Note: the PDK is modified. The flow below ran on ASAP7 with modified .lib files, in which the cells' delays, pin capacitances and power were randomly rescaled. The results are therefore not those of the original ASAP7. The other PDK files (.lef, .gds, wire RC) are unchanged.

--- config.mk ---
export PLATFORM = asap7
export DESIGN_NAME = stall_ctrl
export DESIGN_NICKNAME = d
export VERILOG_FILES = /design/src/rtl/stall_ctrl.sv
export SDC_FILE = /design/constraint.sdc
export NUM_CORES = 1
export LEC_CHECK = 0
export ABC_AREA = 1
export BUFFER_PORTS_ARGS = -buffer_cell BUFx2_ASAP7_75t_R
export CORE_MARGIN = 1.2
export CORE_UTILIZATION = 40
export CORNER = TC
export DETAILED_ROUTE_END_ITERATION = 10
export PLACE_DENSITY = 0.64
export SLEW_MARGIN = 20
export SYNTH_ARGS = -nofsm -noshare
export SYNTH_HDL_FRONTEND = slang
export SYNTH_SLANG_ARGS = --single-unit
export TC_NLDM_LIB_FILES = /design/modified/asap7sc7p5t_AO_RVT_TT_nldm_211120.lib /design/modified/asap7sc7p5t_INVBUF_RVT_TT_nldm_220122.lib /design/modified/asap7sc7p5t_OA_RVT_TT_nldm_211120.lib /design/modified/asap7sc7p5t_SIMPLE_RVT_TT_nldm_211120.lib /design/modified/asap7sc7p5t_SEQ_RVT_TT_nldm_220123.lib
--- constraint.sdc ---
# times in ps, capacitances in fF
create_clock -name clk -period 263 [get_ports clk]
set_clock_uncertainty 15 [all_clocks]
set_input_delay 26.3 -clock clk [delete_from_list [all_inputs] [get_ports clk]]
set_output_delay 26.3 -clock clk [all_outputs]
set_load 5 [all_outputs]
--- src/rtl/stall_ctrl.sv ---
// -----------------------------------------------------------------------------
// stall_ctrl
//   Hazard/stall controller for a five-stage pipeline with a multi-cycle
//   HI/LO multiply/divide unit. Detects register read-after-write hazards
//   between the instruction in D and the producers in E and M (Tuse/Tnew
//   model), stalls D instructions that touch HI/LO while the unit is busy,
//   tracks the unit's busy time, and counts stalled cycles (saturating).
//
// Ports
//   clk        in   system clock, rising edge
//   reset      in   asynchronous active-low reset
//   rs_D/rt_D  in   source register fields of the D instruction
//   tuse_rs/rt in   cycles until D needs rs/rt (3 = not used)
//   A3_E/A3_M  in   destination register of the E/M instruction
//   tnew_E/M   in   cycles until the E/M result is available
//   md_D       in   D instruction uses the HI/LO unit
//   start_E    in   mult/multu/div/divu in E
//   is_div_E   in   the E start is a divide
//   en_F/en_D  out  PC and IF/ID register enables (low while stalling)
//   flush_E    out  insert a bubble into E
//   stall      out  stall asserted this cycle
//   busy       out  HI/LO unit busy
//   stall_cnt  out  saturating count of stalled cycles since reset
// -----------------------------------------------------------------------------
module stall_ctrl (
  input  logic        clk,
  input  logic        reset,
  input  logic [4:0]  rs_D,
  input  logic [4:0]  rt_D,
  input  logic [1:0]  tuse_rs,
  input  logic [1:0]  tuse_rt,
  input  logic [4:0]  A3_E,
  input  logic [1:0]  tnew_E,
  input  logic [4:0]  A3_M,
  input  logic [1:0]  tnew_M,
  input  logic        md_D,
  input  logic        start_E,
  input  logic        is_div_E,
  output logic        en_F,
  output logic        en_D,
  output logic        flush_E,
  output logic        stall,
  output logic        busy,
  output logic [31:0] stall_cnt
);

  localparam logic [3:0] MULT_CYC = 4'd5;
  localparam logic [3:0] DIV_CYC  = 4'd10;

  logic [3:0]  md_cnt;
  logic [31:0] stall_cnt_r;
  logic        stall_rs;
  logic        stall_rt;
  logic        stall_md;

  // Register 0 is hardwired zero, so it never carries a dependency.
  // tuse == 3 marks an operand the instruction does not read.
  function automatic logic raw_hazard(
    input logic [4:0] src,
    input logic [1:0] tuse,
    input logic [4:0] a3_e,
    input logic [1:0] tnew_e,
    input logic [4:0] a3_m,
    input logic [1:0] tnew_m
  );
    logic hit_e;
    logic hit_m;
    hit_e = (src == a3_e) && (tnew_e > tuse);
    hit_m = (src == a3_m) && (tnew_m > tuse);
    return (tuse != 2'd3) && (src != 5'd0) && (hit_e || hit_m);
  endfunction

  // Counter increment that sticks at all-ones instead of wrapping.
  function automatic logic [31:0] sat_inc(input logic [31:0] v);
    return (v == 32'hFFFF_FFFF) ? v : v + 32'd1;
  endfunction

  // ---- combinational hazard detection (same-cycle stall) ----
  always_comb begin
    stall_rs = raw_hazard(rs_D, tuse_rs, A3_E, tnew_E, A3_M, tnew_M);
    stall_rt = raw_hazard(rt_D, tuse_rt, A3_E, tnew_E, A3_M, tnew_M);
    // start_E covers the cycle before busy rises, since busy is registered.
    stall_md = md_D && (busy || start_E);
    stall    = stall_rs || stall_rt || stall_md;
    en_F     = ~stall;
    en_D     = ~stall;
    flush_E  = stall;
  end

  // busy comes only from registered state; no path from start_E.
  assign busy      = (md_cnt != 4'd0);
  assign stall_cnt = stall_cnt_r;

  // ---- HI/LO busy counter: a start is ignored while a count is running ----
  always_ff @(posedge clk or negedge reset) begin
    if (!reset) begin
      md_cnt <= 4'd0;
    end else if (md_cnt != 4'd0) begin
      md_cnt <= md_cnt - 4'd1;
    end else if (start_E) begin
      md_cnt <= is_div_E ? DIV_CYC : MULT_CYC;
    end
  end

  // ---- stalled-cycle counter: one increment per stalled edge ----
  always_ff @(posedge clk or negedge reset) begin
    if (!reset) begin
      stall_cnt_r <= 32'd0;
    end else if (stall) begin
      stall_cnt_r <= sat_inc(stall_cnt_r);
    end
  end

endmodule

--- asap7_excerpts/config.mk ---
# Some lines of asap7/config.mk
# The design's config.mk overrides what is set with ?=.
export DONT_USE_CELLS          = *x1p*_ASAP7* *xp*_ASAP7*
export DONT_USE_CELLS          += SDF* ICG*
export PLACE_DENSITY ?= 0.60
export MIN_ROUTING_LAYER       ?= M2
export MIN_CLK_ROUTING_LAYER   ?= M4
export MAX_ROUTING_LAYER       ?= M7
--- asap7_excerpts/tech.lef ---
# Some lines of asap7/lef/asap7_tech_1x_201209.lef
LAYER M1
  TYPE ROUTING ;
  DIRECTION VERTICAL ;
  PITCH 0.036 ;
  WIDTH 0.018 ;
END M1
LAYER M2
  TYPE ROUTING ;
  DIRECTION HORIZONTAL ;
  WIDTH 0.018 ;
  PITCH 0.045 0.036 ;
END M2
LAYER M3
  TYPE ROUTING ;
  DIRECTION VERTICAL ;
  PITCH 0.036 ;
  WIDTH 0.018 ;
END M3
LAYER M4
  TYPE ROUTING ;
  DIRECTION HORIZONTAL ;
  PITCH 0.048 ;
  WIDTH 0.024 ;
END M4
LAYER M5
  TYPE ROUTING ;
  DIRECTION VERTICAL ;
  PITCH 0.048 ;
  WIDTH 0.024 ;
END M5
LAYER M6
  TYPE ROUTING ;
  DIRECTION HORIZONTAL ;
  PITCH 0.064 ;
  WIDTH 0.032 ;
END M6
LAYER M7
  TYPE ROUTING ;
  DIRECTION VERTICAL ;
  PITCH 0.064 ;
  WIDTH 0.032 ;
  TYPE ROUTING ;
  DIRECTION VERTICAL ;
END M7
# Some lines of asap7/lef/asap7sc7p5t_28_R_1x_220121a.lef
SITE asap7sc7p5t
  CLASS CORE ;
  SIZE 0.054 BY 0.270 ;
END asap7sc7p5t
--- asap7_excerpts/setRC.tcl ---
# Some lines of asap7/setRC.tcl
# Resistance in kohm and capacitance in fF, per um of wire. Final timing uses extracted values instead.
set_layer_rc -layer M2 -resistance 4.62311E-02 -capacitance 1.84542E-01
set_layer_rc -layer M3 -resistance 3.63251E-02 -capacitance 1.53955E-01
set_layer_rc -layer M4 -resistance 2.03083E-02 -capacitance 1.89434E-01
set_layer_rc -layer M5 -resistance 1.93005E-02 -capacitance 1.71593E-01
set_layer_rc -layer M6 -resistance 1.18619E-02 -capacitance 1.76146E-01
set_layer_rc -layer M7 -resistance 1.25311E-02 -capacitance 1.47030E-01
set_wire_rc -signal -resistance 3.23151E-02 -capacitance 1.73323E-01
set_wire_rc -clock -resistance 5.13971E-02 -capacitance 1.44549E-01
--- asap7_excerpts/modified/cells.lib ---
/* modified .lib (not the original values) */
/* Excerpt of the modified library that the flow read. It holds, for a selection of cell families,
   the type with the most instances after synthesis (run 1). It also covers part of the worst setup
   path after layout (run 1). Some of that path's arcs have their delay table, with only the index
   points near the path's slews and loads. Further tables are examples, with their first few index
   points only. Units and nominal conditions, the same in each file, are given once. Everything else
   is left out. */
/* /design/modified/asap7sc7p5t_AO_RVT_TT_nldm_211120.lib (modified) */
library (asap7sc7p5t_AO_RVT_TT_nldm_211120) {
  delay_model : table_lookup;
  capacitive_load_unit (1,ff);
  leakage_power_unit : "1pW";
  time_unit : "1ps";
  voltage_unit : "1V";
  nom_voltage : 0.7;
  lu_table_template (delay_template_7x7_x1) {
    variable_1 : input_net_transition;
    variable_2 : total_output_net_capacitance;
  }
  cell (AOI21x1_ASAP7_75t_R) {
    area : 0.11664;
    leakage_power () {
      value : 82.5234;
    }
    pin (Y) {
      direction : output;
      function : "(!A1 * !B) + (!A2 * !B)";
      max_capacitance : 23.04;
      timing () {
        related_pin : "A1";
        timing_sense : negative_unate;
        timing_type : combinational;
        cell_rise (delay_template_7x7_x1) {
          index_1 ("5, 10");
          index_2 ("0.36, 0.72");
          values ( \
            "8.71743, 10.3477", \
            "10.0481, 11.6629" \
          );
        }
      }
    }
    pin (A1) {
      direction : input;
      capacitance : 1.16815;
      rise_capacitance : 1.15377;
      fall_capacitance : 1.16815;
    }
    pin (A2) {
      direction : input;
      capacitance : 1.01145;
      rise_capacitance : 1.01145;
      fall_capacitance : 1.01059;
    }
    pin (B) {
      direction : input;
      capacitance : 1.19109;
      rise_capacitance : 1.19109;
      fall_capacitance : 1.18902;
    }
  }
}
/* /design/modified/asap7sc7p5t_INVBUF_RVT_TT_nldm_220122.lib (modified) */
library (asap7sc7p5t_INVBUF_RVT_TT_nldm_211120) {
  lu_table_template (delay_template_7x7_x1) {
    variable_1 : input_net_transition;
    variable_2 : total_output_net_capacitance;
  }
  cell (BUFx12f_ASAP7_75t_R) {
    area : 0.26244;
    leakage_power () {
      value : 474.756;
    }
    pin (Y) {
      direction : output;
      function : "A";
      max_capacitance : 368.64;
    }
    pin (A) {
      direction : input;
      capacitance : 2.6006;
      rise_capacitance : 2.6006;
      fall_capacitance : 2.59897;
    }
  }
  cell (BUFx6f_ASAP7_75t_R) {
    area : 0.1458;
    pin (Y) {
      direction : output;
      function : "A";
      max_capacitance : 184.32;
      timing () {
        related_pin : "A";
        timing_sense : positive_unate;
        timing_type : combinational;
        cell_fall (delay_template_7x7_x1) {
          index_1 ("5, 10");
          index_2 ("2.88, 5.76");
          values ( \
            "14.7459, 16.837", \
            "16.4478, 18.5407" \
          );
        }
      }
    }
    pin (A) {
      direction : input;
      capacitance : 1.33519;
      rise_capacitance : 1.33388;
      fall_capacitance : 1.33519;
    }
  }
  cell (INVx1_ASAP7_75t_R) {
    area : 0.04374;
    leakage_power () {
      value : 18.9288;
    }
    pin (Y) {
      direction : output;
      function : "!A";
      max_capacitance : 46.08;
    }
    pin (A) {
      direction : input;
      capacitance : 0.626127;
      rise_capacitance : 0.626127;
      fall_capacitance : 0.625843;
    }
  }
  cell (INVx4_ASAP7_75t_R) {
    area : 0.08748;
    pin (Y) {
      direction : output;
      function : "!A";
      max_capacitance : 184.32;
      timing () {
        related_pin : "A";
        timing_sense : negative_unate;
        timing_type : combinational;
        cell_fall (delay_template_7x7_x1) {
          index_1 ("10, 20, 40");
          index_2 ("2.88, 5.76");
          values ( \
            "5.3974, 7.24691", \
            "7.07182, 9.5346", \
            "9.26195, 12.7057" \
          );
        }
      }
    }
    pin (A) {
      direction : input;
      capacitance : 2.35981;
      rise_capacitance : 2.35946;
      fall_capacitance : 2.35981;
    }
  }
}
/* /design/modified/asap7sc7p5t_OA_RVT_TT_nldm_211120.lib (modified) */
library (asap7sc7p5t_OA_RVT_TT_nldm_211120) {
  lu_table_template (delay_template_7x7_x1) {
    variable_1 : input_net_transition;
    variable_2 : total_output_net_capacitance;
  }
  cell (OA21x2_ASAP7_75t_R) {
    area : 0.10206;
    leakage_power () {
      value : 94.2457;
    }
    pin (Y) {
      direction : output;
      function : "(A1 * B) + (A2 * B)";
      max_capacitance : 92.16;
      timing () {
        related_pin : "A1";
        timing_sense : positive_unate;
        timing_type : combinational;
        cell_rise (delay_template_7x7_x1) {
          index_1 ("5, 10, 20");
          index_2 ("1.44, 2.88, 5.76");
          values ( \
            "24.4005, 28.6667, 36.0715", \
            "26.1599, 30.4232, 37.8188", \
            "29.9892, 34.1879, 41.5964" \
          );
        }
      }
    }
    pin (A1) {
      direction : input;
      capacitance : 0.604606;
      rise_capacitance : 0.596388;
      fall_capacitance : 0.604606;
    }
    pin (A2) {
      direction : input;
      capacitance : 0.637531;
      rise_capacitance : 0.636477;
      fall_capacitance : 0.637531;
    }
    pin (B) {
      direction : input;
      capacitance : 0.624193;
      rise_capacitance : 0.624193;
      fall_capacitance : 0.615971;
    }
  }
}
/* /design/modified/asap7sc7p5t_SIMPLE_RVT_TT_nldm_211120.lib (modified) */
library (asap7sc7p5t_SIMPLE_RVT_TT_nldm_211120) {
  lu_table_template (delay_template_7x7_x1) {
    variable_1 : input_net_transition;
    variable_2 : total_output_net_capacitance;
  }
  power_lut_template (power_template_7x7_x1) {
    variable_1 : input_transition_time;
    variable_2 : total_output_net_capacitance;
  }
  cell (AND3x1_ASAP7_75t_R) {
    area : 0.08748;
    leakage_power () {
      value : 37.2812;
    }
    pin (Y) {
      direction : output;
      function : "(A * B * C)";
      max_capacitance : 46.08;
      timing () {
        related_pin : "C";
        timing_sense : positive_unate;
        timing_type : combinational;
        cell_rise (delay_template_7x7_x1) {
          index_1 ("20, 40");
          index_2 ("1.44, 2.88");
          values ( \
            "18.4563, 22.4526", \
            "20.3123, 24.3685" \
          );
        }
      }
    }
    pin (A) {
      direction : input;
      capacitance : 0.62514;
      rise_capacitance : 0.624448;
      fall_capacitance : 0.62514;
    }
    pin (B) {
      direction : input;
      capacitance : 0.586196;
      rise_capacitance : 0.586196;
      fall_capacitance : 0.573567;
    }
    pin (C) {
      direction : input;
      capacitance : 0.585427;
      rise_capacitance : 0.585427;
      fall_capacitance : 0.571634;
    }
  }
  cell (NAND2x1_ASAP7_75t_R) {
    area : 0.08748;
    leakage_power () {
      value : 41.056;
    }
    pin (Y) {
      direction : output;
      function : "(!A) + (!B)";
      max_capacitance : 46.08;
      timing () {
        related_pin : "A";
        timing_sense : negative_unate;
        timing_type : combinational;
        cell_rise (delay_template_7x7_x1) {
          index_1 ("5, 10, 20");
          index_2 ("0.72, 1.44");
          values ( \
            "9.44316, 12.1406", \
            "11.0042, 13.7901", \
            "14.3331, 17.0666" \
          );
        }
      }
    }
    pin (A) {
      direction : input;
      capacitance : 0.940674;
      rise_capacitance : 0.940674;
      fall_capacitance : 0.906272;
    }
    pin (B) {
      direction : input;
      capacitance : 0.940814;
      rise_capacitance : 0.939401;
      fall_capacitance : 0.940814;
    }
  }
  cell (NOR2x1_ASAP7_75t_R) {
    area : 0.08748;
    leakage_power () {
      value : 32.0045;
    }
    pin (Y) {
      direction : output;
      function : "(!A * !B)";
      max_capacitance : 46.08;
      internal_power () {
        related_pin : "B";
        rise_power (power_template_7x7_x1) {
          index_1 ("5, 10");
          index_2 ("0.72, 1.44");
          values ( \
            "0.230362, 0.234877", \
            "0.223058, 0.230005" \
          );
        }
      }
    }
    pin (A) {
      direction : input;
      capacitance : 1.20163;
      rise_capacitance : 1.15649;
      fall_capacitance : 1.20163;
    }
    pin (B) {
      direction : input;
      capacitance : 1.22062;
      rise_capacitance : 1.22062;
      fall_capacitance : 1.21765;
    }
  }
  cell (NOR3x2_ASAP7_75t_R) {
    area : 0.2916;
    pin (Y) {
      direction : output;
      function : "(!A * !B * !C)";
      max_capacitance : 92.16;
      timing () {
        related_pin : "A";
        timing_sense : negative_unate;
        timing_type : combinational;
        cell_rise (delay_template_7x7_x1) {
          index_1 ("5, 10, 20");
          index_2 ("1.44, 2.88");
          values ( \
            "5.91808, 7.81906", \
            "6.76305, 8.654", \
            "8.36199, 10.5349" \
          );
        }
      }
    }
    pin (A) {
      direction : input;
      capacitance : 3.19542;
      rise_capacitance : 3.19542;
      fall_capacitance : 3.18601;
    }
    pin (B) {
      direction : input;
      capacitance : 3.12497;
      rise_capacitance : 3.00266;
      fall_capacitance : 3.12497;
    }
    pin (C) {
      direction : input;
      capacitance : 2.88274;
      rise_capacitance : 2.74703;
      fall_capacitance : 2.88274;
    }
  }
  cell (OR4x1_ASAP7_75t_R) {
    area : 0.10206;
    leakage_power () {
      value : 41.7486;
    }
    pin (Y) {
      direction : output;
      function : "(A) + (B) + (C) + (D)";
      max_capacitance : 46.08;
      timing () {
        related_pin : "A";
        timing_sense : positive_unate;
        timing_type : combinational;
        cell_rise (delay_template_7x7_x1) {
          index_1 ("5, 10");
          index_2 ("0.72, 1.44, 2.88");
          values ( \
            "10.2573, 12.5873, 17.0128", \
            "11.5455, 13.8644, 18.294" \
          );
        }
      }
    }
    pin (A) {
      direction : input;
      capacitance : 0.637907;
      rise_capacitance : 0.637907;
      fall_capacitance : 0.633973;
    }
    pin (B) {
      direction : input;
      capacitance : 0.590485;
      rise_capacitance : 0.578949;
      fall_capacitance : 0.590485;
    }
    pin (C) {
      direction : input;
      capacitance : 0.586121;
      rise_capacitance : 0.574621;
      fall_capacitance : 0.586121;
    }
    pin (D) {
      direction : input;
      capacitance : 0.606938;
      rise_capacitance : 0.593627;
      fall_capacitance : 0.606938;
    }
  }
  cell (TIEHIx1_ASAP7_75t_R) {
    area : 0.04374;
    leakage_power () {
      value : 0.403343;
    }
    pin (H) {
      direction : output;
      function : "1";
    }
  }
  cell (XOR2x2_ASAP7_75t_R) {
    area : 0.16038;
    leakage_power () {
      value : 105.29;
    }
    pin (Y) {
      direction : output;
      function : "(A * !B) + (!A * B)";
      max_capacitance : 92.16;
      timing () {
        related_pin : "A";
        timing_sense : positive_unate;
        timing_type : combinational;
        when : "!B";
        cell_rise (delay_template_7x7_x1) {
          index_1 ("5, 10, 20");
          index_2 ("1.44, 2.88, 5.76");
          values ( \
            "14.5583, 17.0273, 21.2588", \
            "15.3207, 17.788, 22.0195", \
            "16.7343, 19.1901, 23.4068" \
          );
        }
      }
      internal_power () {
        related_pin : "B";
        when : "!A";
        rise_power (power_template_7x7_x1) {
          index_1 ("5, 10, 20");
          index_2 ("1.44, 2.88, 5.76");
          values ( \
            "0.164389, 0.16953, 0.176102", \
            "0.162062, 0.167487, 0.174151", \
            "0.159748, 0.164579, 0.168448" \
          );
        }
      }
    }
    pin (A) {
      direction : input;
      capacitance : 0.95767;
      rise_capacitance : 0.872713;
      fall_capacitance : 0.95767;
    }
    pin (B) {
      direction : input;
      capacitance : 1.01091;
      rise_capacitance : 1.01091;
      fall_capacitance : 1.00291;
    }
  }
}
/* /design/modified/asap7sc7p5t_SEQ_RVT_TT_nldm_220123.lib (modified) */
library (asap7sc7p5t_SEQ_RVT_TT_nldm_220123) {
  lu_table_template (delay_template_7x7) {
    variable_1 : input_net_transition;
    variable_2 : total_output_net_capacitance;
  }
  power_lut_template (passive_power_template_7x1) {
    variable_1 : input_transition_time;
  }
  cell (DFFASRHQNx1_ASAP7_75t_R) {
    area : 0.37908;
    leakage_power () {
      value : 204.874;
    }
    pin (QN) {
      direction : output;
      function : "IQN";
      max_capacitance : 46.08;
      timing () {
        related_pin : "CLK";
        timing_sense : non_unate;
        timing_type : rising_edge;
        cell_rise (delay_template_7x7) {
          index_1 ("20, 40");
          index_2 ("1.44, 2.88");
          values ( \
            "61.5683, 70.0939", \
            "67.1315, 75.668" \
          );
        }
      }
    }
    pin (CLK) {
      direction : input;
      capacitance : 0.453641;
      rise_capacitance : 0.453641;
      fall_capacitance : 0.451874;
      internal_power () {
        when : "(!D * !RESETN * !SETN * !QN)";
        rise_power (passive_power_template_7x1) {
          index_1 ("5, 10");
          values ( \
            "0.368479, 0.364469" \
          );
        }
      }
    }
    pin (D) {
      direction : input;
      capacitance : 0.550445;
      rise_capacitance : 0.550445;
      fall_capacitance : 0.54758;
    }
    pin (RESETN) {
      direction : input;
      capacitance : 0.724994;
      rise_capacitance : 0.724994;
      fall_capacitance : 0.722578;
    }
    pin (SETN) {
      direction : input;
      capacitance : 1.05786;
      rise_capacitance : 1.0557;
      fall_capacitance : 1.05786;
    }
    ff (IQN,IQNN) {
      clear : "!SETN";
      clocked_on : "CLK";
      next_state : "!D";
      preset : "!RESETN";
    }
  }
}
(results with the modified .lib)
=== After elaboration in Yosys (flattened, before gate mapping) ===
Cells that the tools add are included.

* Eq/ne operators: 7
* Reduce and logical (&&, ||, !) cells: 19
* Add/subtract/negate cells: 2
* Bitwise operators: 2
* Magnitude comparators: 4
* Shift-type cells: 0
* Divide/modulo/power cells: 0
* Multipliers: 0
* Mux-type cells: 3

{| class="wikitable"
|+ Operators with widths
! kind !! count
|-
| $add 32x1->32 const B || 1
|-
| $eq 32x32->1 const B || 1
|-
| $eq 5x5->1 || 4
|-
| $mux 4 || 3
|-
| $reduce_bool 5->1 || 2
|-
| $logic_and 1x1->1 || 9
|-
| $gt 2x2->1 || 4
|-
| $logic_or 1x1->1 || 5
|-
| $ne 2x2->1 const B || 2
|-
| $reduce_bool 4->1 || 1
|-
| $sub 4x1->4 const B || 1
|-
| $not 1->1 || 2
|-
| $reduce_and 2->1 || 1
|-
| $reduce_bool 2->1 || 1
|}

* RAM bits: 0
* Logic and storage cells: 39
* Flip-flop bits (word level): 36
* Latch bits: 0
* Memories kept: 0
* Output and inout bits: 37
* Memory bits (read-only): 0
* Bits of input ports: 33

=== Depth between registers and ports, before layout ===
Gate-level depths: netlist (run 1).

* Word-level depth: 7
* Depth in mapped cells: 12
* Gate-level depth less buffers: 11

=== Least setup slack after synthesis (run 1) ===
No wires, ideal clock.

* Path kind: reg2out
* Start point: register md_cnt[2]
* End point: output stall
* Data required time: 221.7 ps
* Stages on the path, launching flop included: 10
* Path buffers: 3
* Path slack: -36.2 ps
* Arrival: 257.9 ps
* Cell sequence: DFFASRHQNx1 -> AND3x1 -> AND3x1 -> INVx1 -> AND2x2 -> NOR3x1 -> BUFx3 -> BUFx4f -> INVx1 -> BUFx2

* Cells in the longest elaborated chain, start to end: 4

{| class="wikitable"
|+ Ends and longest elaborated chain
! what !! line !! text
|-
| from (decl) || 50 || <nowiki>logic [3:0] md_cnt;</nowiki>
|-
| from (signal assigned) || 99 || <nowiki>md_cnt <= md_cnt - 4'd1;</nowiki>
|-
| from (signal assigned) || 101 || <nowiki>md_cnt <= is_div_E ? DIV_CYC : MULT_CYC;</nowiki>
|-
| $reduce_bool 4->1 || 91 || <nowiki>assign busy = (md_cnt != 4'd0);</nowiki>
|-
| $logic_or 1x1->1 || 83 || <nowiki>stall_md = md_D && (busy || start_E);</nowiki>
|-
| $logic_and 1x1->1 || 83 ||
|-
| $logic_or 1x1->1 || 84 || <nowiki>stall = stall_rs || stall_rt || stall_md;</nowiki>
|-
| to (decl) || 42 || <nowiki>output logic stall,</nowiki>
|}

No other way between the ends.

=== Worst setup path in the final report (run 1) ===
* Start point: register md_cnt[2]
* End point: output flush_E

* Cells in the longest elaborated chain, start to end: 4

{| class="wikitable"
|+ Ends and longest elaborated chain
! what !! line !! text
|-
| $reduce_bool 4->1 || 91 ||
|-
| $logic_or 1x1->1 || 83 ||
|-
| $logic_and 1x1->1 || 83 ||
|-
| $logic_or 1x1->1 || 84 ||
|-
| to (decl) || 41 || <nowiki>output logic flush_E,</nowiki>
|}

No other way between the ends.

=== The excerpt's cells in the synthesized netlist (run 1) ===
{| class="wikitable"
|+ Instances and area
! cell type !! count !! area of all instances (µm²)
|-
| NOR2x1 || 60 || 5.249
|-
| XOR2x2 || 46 || 7.377
|-
| INVx1 || 46 || 2.012
|-
| DFFASRHQNx1 || 36 || 13.647
|-
| AND3x1 || 30 || 2.624
|-
| BUFx12f || 4 || 1.050
|-
| NAND2x1 || 4 || 0.350
|-
| OA21x2 || 3 || 0.306
|-
| BUFx6f || 2 || 0.292
|-
| OR4x1 || 2 || 0.204
|-
| AOI21x1 || 1 || 0.117
|-
| TIEHIx1 || 1 || 0.044
|-
| other types (13) || 122 || 16.242
|-
| all cells || 357 || 49.514
|}

=== Slew, load and delay along the final worst setup path (run 1) ===
Extracted parasitics: loads include the wires, and delays are computed at the effective capacitance, not at the whole load.

* Path kind: reg2out
* Launch clock arrival: 51.3 ps

{| class="wikitable"
|+ Arcs
! cell type !! arc !! transitions !! wire delay to the input (ps) !! input transition (ps) !! load (fF) !! arc delay (ps) !! output arrival (ps)
|-
| DFFASRHQNx1 || CLK -> QN || rise -> rise || 0.0 || 21.2 || 1.70 || 63.4 || 114.7
|-
| AND3x1 || C -> Y || rise -> rise || 0.2 || 29.0 || 1.45 || 19.3 || 134.2
|-
| AND3x1 || A -> Y || rise -> rise || 0.1 || 11.9 || 1.27 || 16.5 || 150.8
|-
| INVx2 || A -> Y || rise -> fall || 0.1 || 11.2 || 2.44 || 6.7 || 157.6
|-
| AND2x4 || A -> Y || fall -> fall || 0.3 || 8.2 || 3.28 || 12.8 || 170.7
|-
| NOR3x2 || A -> Y || fall -> rise || 0.3 || 6.7 || 2.28 || 7.3 || 178.2
|-
| BUFx6f || A -> Y || rise -> rise || 0.2 || 11.9 || 5.68 || 17.4 || 195.8
|-
| INVx4 || A -> Y || rise -> fall || 1.6 || 13.3 || 2.75 || 5.8 || 203.2
|-
| BUFx6f || A -> Y || fall -> fall || 0.2 || 6.0 || 5.17 || 16.5 || 219.9
|}

* Arrival: 220.4 ps
* Data required time: 221.7 ps
* Path slack: 1.3 ps

(results with the modified .lib)
==> results.py, run 1 <==
metrics = {
    "placed_design": {
        "placed_cell_area_sq_um": 58.5,
        "gp_congestion": 0.557,
        "portBuffers": 69,
        "dp_slack_ps": 7.56,
        "dp.cells": 547,
        "hpwl_um": 721,
    },
    "die": {
        "core_sq_um": 120,
        "initial_utilization_pct": 41.4,
        "rows": 40,
        "die_area_sq_um": 183,
        "die_w_um": 13.5,
        "die_h_um": 13.5,
        "boundaryPins": 70,
    },
    "synth": {
        "netlist-cell-type-count": 25,
        "synth-seq-cells": 36,
        "synth_seq_area_share_pct": 27.6,
        "synth_cells": 357,
        "yosysWarnings": 1,
        "synth_area_sq_um": 49.5,
        "syn_area_per_cell_sq_um": 0.139,
    },
    "worst_setup_path": {
        "r2r_start": "stall_cnt[1]$_DFFE_PN0P_",
        "r2r_slack_ps": 7,
        "reg2regPathDepth": 9,
        "cp_data_arrival_time_ps": 220,
        "cp-start-kind": "flop",
        "crit_start": "md_cnt[2]$_DFFE_PN0P_",
        "cp_max_fo": 4,
        "crit_type": "reg2out",
        "endpoint_kind": "output port",
        "worstPathRequired_ps": 222,
        "r2r_end": "stall_cnt[5]$_DFFE_PN0P_",
    },
    "final_layout": {
        "instances_no_fill": 564,
        "nNetsFinal": 516,
        "post-route-util_pct": 50.7,
        "syn_to_final_growth_pct": 22.5,
        "finalInstanceArea_sq_um": 60.7,
        "drive_gt1_share_pct": 47.5,
        "diodes": 0,
    },
    "power_and_ir_drop": {
        "vdd_ir_drop_max_v": 0.0104,
        "power_leakage_nw": 23.6,
        "power_density_nw_per_um2": 24500,
    },
    "cts": {
        "cts_root_buffer": "BUFx4",
        "cts_max_path_buffers": 2,
        "numCtsBuffers": 5,
        "path_clk_slew_ps": 21,
        "clk_latency_ps": 52,
        "cts_max_level": 2,
        "clock-sinks": 36,
        "cts_tree": "done",
    },
    "run": {
        "drv_cap": 0,
    },
    "routing": {
        "wirelength_um": 901,
        "drtAntennaViolNets": 0,
        "drc_errors": 0,
        "vias": 3314,
        "viasPerCell": 5.88,
        "drt-initial-drc-count": 48,
        "drtPass1Iterations": 2,
        "wl_per_cell_um": 1.60,
    },
    "sta": {
        "finalWorstSetupSlack_ps": 1.34,
        "finalCriticalPeriod_ps": 262,
        "hold_viol_final": 0,
        "drv_slew": 0,
        "worst_pin_slew_ps": 136,
        "rsz0062_at_grt": "true",
        "setup-violations-final": 0,
        "relSlewSlack_pct": 57.4,
        "finalCritPeriodShare_pct": 99.5,
        "fmax_mhz": 3820,
    },
    "worst_hold_path": {
        "holdCritPathClass": "in2reg",
        "min_from": "start_E",
        "holdPathEnd": "md_cnt[2]$_DFFE_PN0P_",
        "holdPathStages": 5,
    },
    "grt": {
        "grt_overflow": 0,
        "grt_pass1_wl_mm": 1.47,
        "grt_max_degree": 32,
        "grt_pass1_vias": 3307,
        "grt_usage_pct": 6.11,
    },
    "outcome": {
        "outcome": "finished, final reports clean",
    },
}
## Yosys cell counts
master | number | area, sq um
INVx2 | 3 | 0.175
BUFx4f | 3 | 0.350
AND3x1 | 30 | 2.62
OAI21x1 | 2 | 0.233
NOR2x1 | 60 | 5.25
TIEHIx1 | 1 | 0.0437
BUFx2 | 3 | 0.219
XNOR2x2 | 3 | 0.481
AND3x4 | 3 | 0.612
NOR3x1 | 33 | 5.29
BUFx3 | 2 | 0.175
INVx1 | 46 | 2.01
NAND2x1 | 4 | 0.350
INVx3 | 2 | 0.146
DFFASRHQNx1 | 36 | 13.6
AOI21x1 | 1 | 0.117
BUFx12f | 4 | 1.05
NOR2x2 | 42 | 6.12
OR4x1 | 2 | 0.204
XOR2x2 | 46 | 7.38
OA21x2 | 3 | 0.306
AND2x2 | 17 | 1.49
BUFx6f | 2 | 0.292
AND4x1 | 7 | 0.714
OA211x2 | 2 | 0.233
## how the worst max path moves through the flow
stage                                            to  slack, ps  cells past startpoint
after global placement    stall_cnt[15]$_DFFE_PN0P_         10                      9
after detailed placement  stall_cnt[15]$_DFFE_PN0P_          8                      9
after floorplan            stall_cnt[4]$_DFFE_PN0P_        -19                     11
final                                       flush_E          1                      8
after CTS                                     stall       0.08                      8
after global routing                        flush_E         -6                      8
## cell type report
type                       count  area, sq um
timing repair buffer          98         8.25
inverter                      51         2.39
clock buffer                   7        0.787
multi-input combinational    255         31.6
tap                           80         2.33
clock inverter                 1       0.0729
fill                         649         58.9
sequential                    36         13.6
tie                           36         1.57
## state kept, by name (all words and copies together) (netlist names)
name / count
stall_cnt: 32
md_cnt: 4
## stage by stage
step                      TNS [ps]  hold WS (ps)  total power, mW
after CTS                        0         0.508             1.49
after global placement           0          43.2             1.34
after floorplan               -390         -9.86             1.17
after global routing         -22.7          2.30             1.54
after detailed placement         0          43.5             1.34
final                            0          3.16             1.49
## cells by family after synthesis
group / synth area share, %
and+or+nand+nor: 45.8
buffers and inverters: 8.92
xor gates and xnor gates: 15.9
DFF: 27.6
AOI/OAI and AO/OA: 1.80
other: 0.0883
## routing by layer
metal,track usage (%),routed length [um],vias to the layer above
M7,0,0,-
M6,0,0,0
M5,2.63,63,0
M4,1.62,54,54
M3,11.8,426,129
M2,13.8,357,1818
M1,-,-,1313
## where the power goes
part | leakage (nW) | switching (mW) | internal (mW)
Clock | 0.592 | 0.0573 | 0.0681
Combinational | 18.0 | 0.541 | 0.417
Sequential | 4.97 | 0.0468 | 0.355
## critical path: stages, from the launching register on
cell	delay (ps)
DFFASRHQNx1	63
AND3x1	19
AND3x1	16
INVx2	7
AND2x4	13
NOR3x2	7
BUFx6f	17
INVx4	6
BUFx6f	17
## layout by cell type (no fill, tap or decap), types with 4 or more instances in the layout
cell type	instances
INVx2	4
XOR2x2	46
AND4x1	7
DFFASRHQNx1	36
AND2x2	16
TIEHIx1	36
BUFx3	18
INVx1	44
AND3x1	30
NAND2x1	4
BUFx4	5
NOR2x2	42
NOR2x1	60
BUFx6f	9
NOR3x1	32
BUFx2	71
## timing repair
action                     CTS  global route
hold endpoints to repair    38             0
resized for setup           14             4
gates cloned                 0             0
setup endpoints to repair    4            16
hold buffers                 5             0
pin swaps                    4             2
setup buffers                4             0
Note: power is estimated with default switching activity, not from simulation.
==> run 2: changes to the inputs <==
Settings changed: ABC_AREA 1 to default, CELL_PAD_IN_SITES_DETAIL_PLACEMENT from default to 0, CELL_PAD_IN_SITES_GLOBAL_PLACEMENT from default to 1, CORE_UTILIZATION 40 to 39, PLACE_DENSITY 0.64 to 0.79.
(results with the modified .lib)
==> results.py, run 2 <==
metrics = {
    "outcome": {
        "outcome": "finished, violations left",
        "violations": "negative setup slack",
    },
    "routing": {
        "drt-initial-drc-count": 67,
        "wirelength_um": 786,
        "drtPass1Iterations": 4,
        "drtAntennaViolNets": 0,
        "vias": 2795,
        "drc_errors": 0,
        "viasPerCell": 5.77,
        "wl_per_cell_um": 1.62,
    },
    "cts": {
        "numCtsBuffers": 5,
        "cts_max_path_buffers": 2,
        "path_clk_slew_ps": 30,
        "clock-sinks": 36,
        "cts_max_level": 2,
        "cts_root_buffer": "BUFx2",
        "cts_tree": "done",
        "clk_latency_ps": 49,
    },
    "die": {
        "boundaryPins": 70,
        "die_h_um": 11.9,
        "core_sq_um": 86.3,
        "die_area_sq_um": 141,
        "die_w_um": 11.9,
        "initial_utilization_pct": 40.7,
        "rows": 34,
    },
    "worst_setup_path": {
        "crit_start": "md_cnt[2]$_DFFE_PN0P_",
        "reg2regPathDepth": 7,
        "r2r_start": "stall_cnt[8]$_DFFE_PN0P_",
        "worstPathRequired_ps": 222,
        "r2r_slack_ps": -29,
        "cp-start-kind": "flop",
        "r2r_end": "stall_cnt[26]$_DFFE_PN0P_",
        "cp_max_fo": 6,
        "cp_data_arrival_time_ps": 253,
        "endpoint_kind": "output port",
        "crit_type": "reg2out",
    },
    "final_layout": {
        "mostFrequentLayoutCells": "BUFx2 (77), BUFx3 (55), INVx1 (45)",
        "largest_reg_flops": 32,
        "drive_gt1_share_pct": 54.1,
        "diodes": 0,
        "final_common_cell": "BUFx2",
        "post-route-util_pct": 58.9,
        "final.fill_count": 485,
        "nNetsFinal": 448,
        "syn_to_final_growth_pct": 45.0,
    },
    "synth": {
        "netlist-cell-type-count": 38,
        "synth_seq_area_share_pct": 38.9,
        "yosysWarnings": 1,
        "yosys-top-cells-area": "DFFASRHQNx1 (39%), XNOR2x2 (18%), INVx1 (5.6%), AND4x1 (3.8%), NOR2x1 (2.7%)",
        "synth_comb_area_leader": "simple AND/OR/NAND/NOR gates",
        "synthFlopType": "DFFASRHQNx1",
        "synth-compound-area-share_pct": 10.4,
        "synth_cells": 244,
        "yosysTopAreaCellShare_pct": 38.9,
        "synth-seq-cells": 36,
        "synthAdderAreaFrac_pct": 0.748,
        "syn_area_per_cell_sq_um": 0.144,
        "synth_area_sq_um": 35.1,
        "yosysMostFrequentCell": "INVx1",
        "synth-simple-area-share_pct": 23.3,
        "synth_top_area_cell": "DFFASRHQNx1",
        "synth_xor_area_share_pct": 17.8,
        "async_flop_share_pct": 100,
        "synth_common_cells": "INVx1 (45), XNOR2x2 (39), DFFASRHQNx1 (36)",
    },
    "sta": {
        "rsz0062_at_grt": "true",
        "setup-violations-final": 35,
        "fmax_mhz": 3390,
        "finalWorstSetupSlack_ps": -31.7,
        "finalCriticalPeriod_ps": 295,
        "finalCritPeriodShare_pct": 112,
        "drv_slew": 0,
        "relSlewSlack_pct": 64.4,
        "hold_viol_final": 0,
        "worst_pin_slew_ps": 114,
    },
    "grt": {
        "grt_usage_pct": 7.04,
        "grt_max_degree": 29,
        "grt_overflow": 0,
        "grt_pass1_vias": 2885,
        "grt_pass1_wl_mm": 1.28,
    },
    "run": {
        "drv_cap": 0,
    },
    "power_and_ir_drop": {
        "power_mw": 0.636,
        "power_density_nw_per_um2": 12500,
        "power_leakage_nw": 25.9,
        "vdd_ir_drop_max_v": 0.00392,
    },
    "placed_design": {
        "dp_slack_ps": -28.9,
        "gp_congestion": 0.554,
        "portBuffers": 69,
        "hpwl_um": 604,
    },
    "worst_hold_path": {
        "holdCritPathClass": "in2async",
    },
}
==> run 2: cell count changes in the layout (fill, tap and decap cells not counted), sizes merged, moves of 22 or more <==
cell	before	now
XOR2	46	0
BUF	105	146
NOR3	33	1
XNOR2	3	39
AND3	33	11
NOR2	102	12
==> run 2: area by class of cell <==
cell class	count	area (sq um)	share of cell area [%]
flip-flops and latches	36	13.6	26.8
clock buffers	8	0.685	1.35
repair buffers	138	11.8	23.3
well taps	68	1.98	3.90
tie cells	36	1.57	3.10
inverters	47	2.13	4.19
multi-input cells	151	19.0	37.3
==> run 2: per-stage QoR <==
stage	TNS [ps]	cell area [sq um]	cells	hold slack, ps
2_1_floorplan	-785	37.4	279	-9.86
3_3_place_gp	-533	46.9	452	40.5
3_5_place_dp	-604	46.9	452	40.8
4_1_cts	-577	50.2	479	4.30
5_1_grt	-757	50.8	484	4.28
6_report	-540	50.8	484	3.67
==> run 2: worst max-delay path, stage by stage, from the launching register on <==
cell,delay (ps)
DFFASRHQNx1,65
AND2x2,19
NAND2x2,8
OR2x2,18
AO221x2,42
BUFx10,27
INVx5,7
BUFx6f,16
==> run 2: timing repair <==
item,in CTS,in global routing
gates cloned,3,0
pin swaps,35,14
endpoints found under the hold margin,39,0
setup buffers,11,7
hold buffers,5,0
endpoints found under the setup margin,35,36
gates resized for setup,27,4
==> run 2: cells by family (layout without fill, tap and decap cells) <==
family	after synthesis	after routing
AOI/OAI and AO/OA	30	30
xor gates and xnor gates	39	39
adders and majority gates	2	2
buffers and inverters	56	193
DFF	36	36
other	1	36
and+or+nand+nor	80	80
==> run 2: worst max-delay path by stage <==
stage          slack [ps]                   endpoint  depth (start not counted)
2_1_floorplan         -53  stall_cnt[26]$_DFFE_PN0P_                          8
3_3_place_gp          -27  stall_cnt[26]$_DFFE_PN0P_                          7
3_5_place_dp          -29  stall_cnt[26]$_DFFE_PN0P_                          7
4_1_cts               -31                       en_F                          7
5_1_grt               -43                       en_F                          7
6_report              -32                       en_D                          7
==> run 2: where the power goes <==
part	total (mW)	internal (mW)	switching [mW]
Combinational	0.300	0.157	0.143
Clock	0.100	0.0485	0.0520
Sequential	0.236	0.224	0.0121
==> run 2: routing by layer <==
metal / GRT usage (%) / wire length [um]
M3: 14.6 / 378
M5: 2.62 / 45
M6: 0 / 0
M7: 0 / 0
M2: 14.4 / 288
M4: 2.65 / 73
==> run 3: changes to the inputs <==
--- a/config.mk
+++ b/config.mk
@@ -9,4 +9,5 @@
 export CELL_PAD_IN_SITES_DETAIL_PLACEMENT = 0
 export CELL_PAD_IN_SITES_GLOBAL_PLACEMENT = 1
+export CORE_ASPECT_RATIO = 1.4
 export CORE_MARGIN = 1.2
 export CORE_UTILIZATION = 39
==> constraint.sdc (replaced) <==
# times in ps, capacitances in fF
create_clock -name clk -period 263 [get_ports clk]
set_clock_uncertainty 15 [all_clocks]
set_input_delay 13.15 -clock clk [delete_from_list [all_inputs] [get_ports clk]]
set_output_delay 13.15 -clock clk [all_outputs]
set_load 5 [all_outputs]
(results with the modified .lib)
==> results.py, run 3 (synthesis results as in run 2) <==
metrics = {
    "outcome": {
        "outcome": "finished, violations left",
        "violations": "negative setup slack",
    },
    "run": {
        "drv_cap": 0,
    },
    "cts": {
        "path_clk_slew_ps": 19,
        "cts_max_path_buffers": 2,
        "numCtsBuffers": 5,
        "cts_tree": "done",
        "clk_latency_ps": 51,
        "clock-sinks": 36,
        "cts_max_level": 2,
        "cts_root_buffer": "BUFx4",
    },
    "power_and_ir_drop": {
        "vdd_ir_drop_max_v": 0.00510,
        "p_int_mw": 0.455,
        "power_leakage_nw": 26.2,
        "p_sw_mw": 0.208,
        "power_density_nw_per_um2": 12900,
        "seqPwrFrac_pct": 35.8,
        "power_mw": 0.664,
        "switching_share_pct": 31.4,
        "pwr-share-clk_pct": 17.9,
        "power_frac_comb_pct": 46.4,
    },
    "die": {
        "boundaryPins": 70,
        "die_w_um": 10.4,
        "die_area_sq_um": 142,
        "core_sq_um": 85.7,
        "rows": 40,
        "die_h_um": 13.6,
        "initial_utilization_pct": 40.9,
    },
    "routing": {
        "wl_per_cell_um": 1.62,
        "wirelength_um": 803,
        "drt-initial-drc-count": 47,
        "drtPass1Iterations": 4,
        "drtAntennaViolNets": 0,
        "drc_errors": 0,
        "viasPerCell": 5.64,
        "vias": 2792,
    },
    "final_layout": {
        "mostFrequentLayoutCells": "BUFx2 (75), BUFx3 (50), INVx1 (45)",
        "final.fill_count": 470,
        "drive_gt1_share_pct": 54.2,
        "nNetsFinal": 447,
        "diodes": 0,
        "final_common_cell": "BUFx2",
        "syn_to_final_growth_pct": 47.1,
        "multiInputGateArea_sq_um": 19.0,
        "seq_area_sq_um": 13.6,
        "largest_reg_flops": 32,
        "post-route-util_pct": 60.2,
    },
    "grt": {
        "grt_usage_pct": 6.99,
        "grt_pass1_wl_mm": 1.28,
        "grt_max_degree": 37,
        "grt_pass1_vias": 2820,
        "grt_overflow": 0,
    },
    "worst_setup_path": {
        "endpoint_kind": "flop",
        "crit_type": "reg2reg",
        "cp-start-kind": "flop",
        "cp_data_arrival_time_ps": 308,
        "worstPathRequired_ps": 281,
        "cp_max_fo": 3,
    },
    "placed_design": {
        "dp_slack_ps": -31.9,
        "portBuffers": 69,
        "hpwl_um": 615,
        "gp_congestion": 0.529,
    },
    "sta": {
        "finalCriticalPeriod_ps": 289,
        "fmax_mhz": 3450,
        "setup-violations-final": 34,
        "final.setup.tns_ps": -467,
        "worst_pin_slew_ps": 148,
        "finalWorstSetupSlack_ps": -26.4,
        "relSlewSlack_pct": 53.9,
        "finalCritPeriodShare_pct": 110,
        "hold_slack_ps": 3.80,
        "drv_slew": 0,
        "hold_viol_final": 0,
        "rsz0062_at_grt": "true",
    },
    "worst_hold_path": {
        "holdCritPathClass": "in2reg",
    },
}
-- run 3: cell types whose count changed in the layout (fill, tap and decap cells not counted), moves of 2 or more --
cell and delta:
NOR2x1 -2, BUFx2 -2, BUFx3 -5, BUFx4 +5
NOR2x2 +2, BUFx12f +2
-- run 3: metal layers --
| metal | vias to the layer above | routed length, um | part of all wire (%) | track usage (%) |
|---|---|---|---|---|
| M1 | 1120 | - | - | - |
| M2 | 1489 | 261 | 33 | 12.7 |
| M3 | 153 | 432 | 54 | 16.2 |
| M4 | 30 | 81 | 10 | 2.81 |
| M5 | 0 | 28 | 3.5 | 2.13 |
| M6 | 0 | 0 | 0 | 0 |
| M7 | - | 0 | 0 | 0 |
-- run 3: worst paths after layout --
| check | startpoint | to | slack, ps | cells past startpoint |
|---|---|---|---|---|
| max | stall_cnt[0]$_DFFE_PN0P_ | stall_cnt[26]$_DFFE_PN0P_ | -26 | 7 |
| min | is_div_E | md_cnt[1]$_DFFE_PN0P_ | 4 | 4 |
| max reg2reg | stall_cnt[0]$_DFFE_PN0P_ | stall_cnt[26]$_DFFE_PN0P_ | -26 | 7 |
| min reg2reg | stall_cnt[30]$_DFFE_PN0P_ | stall_cnt[30]$_DFFE_PN0P_ | 50 | 1 |
| max in group asynchronous | reset | stall_cnt[11]$_DFFE_PN0P_ | 187 | 4 |
| min in group asynchronous | reset | stall_cnt[16]$_DFFE_PN0P_ | 9 | 4 |
-- run 3: cell type report --
class / instances / area share, %
inverters: 47 / 4.13
repair buffers: 137 / 23.3
multi-input cells: 151 / 36.9
tie cells: 36 / 3.05
well taps: 80 / 4.52
flip-flops and latches: 36 / 26.5
clock buffers: 8 / 1.61
-- run 3: power groups by stage --
stage               clock, mW  sequential, mW  combinational, mW
global placement            0           0.244              0.262
floorplan                   0           0.256              0.171
finish                  0.118           0.237              0.308
global route            0.124           0.238              0.320
detailed placement          0           0.244              0.263
CTS                     0.120           0.237              0.304
-- run 3: critical path, stage by stage, from the launching register on --
cell and delay [ps]:
DFFASRHQNx1 62, OR5x2 48, OR4x1 36, OR4x2 40, OR2x2 23, NOR2x2 8
AND3x4 15, OA22x2 24
-- run 3: per-stage QoR --
step,instances,area [sq um]
after floorplan,279,36.9
after global routing,495,51.6
after detailed placement,460,46.9
final,495,51.6
after global placement,460,46.9
after CTS,490,50.9
-- run 3: what timing repair did --
action,CTS,global route
hold endpoints to repair,40,0
setup buffers,11,5
hold buffers,8,0
gates cloned,3,0
pin swaps,34,22
setup endpoints to repair,35,36
gates resized for setup,35,4
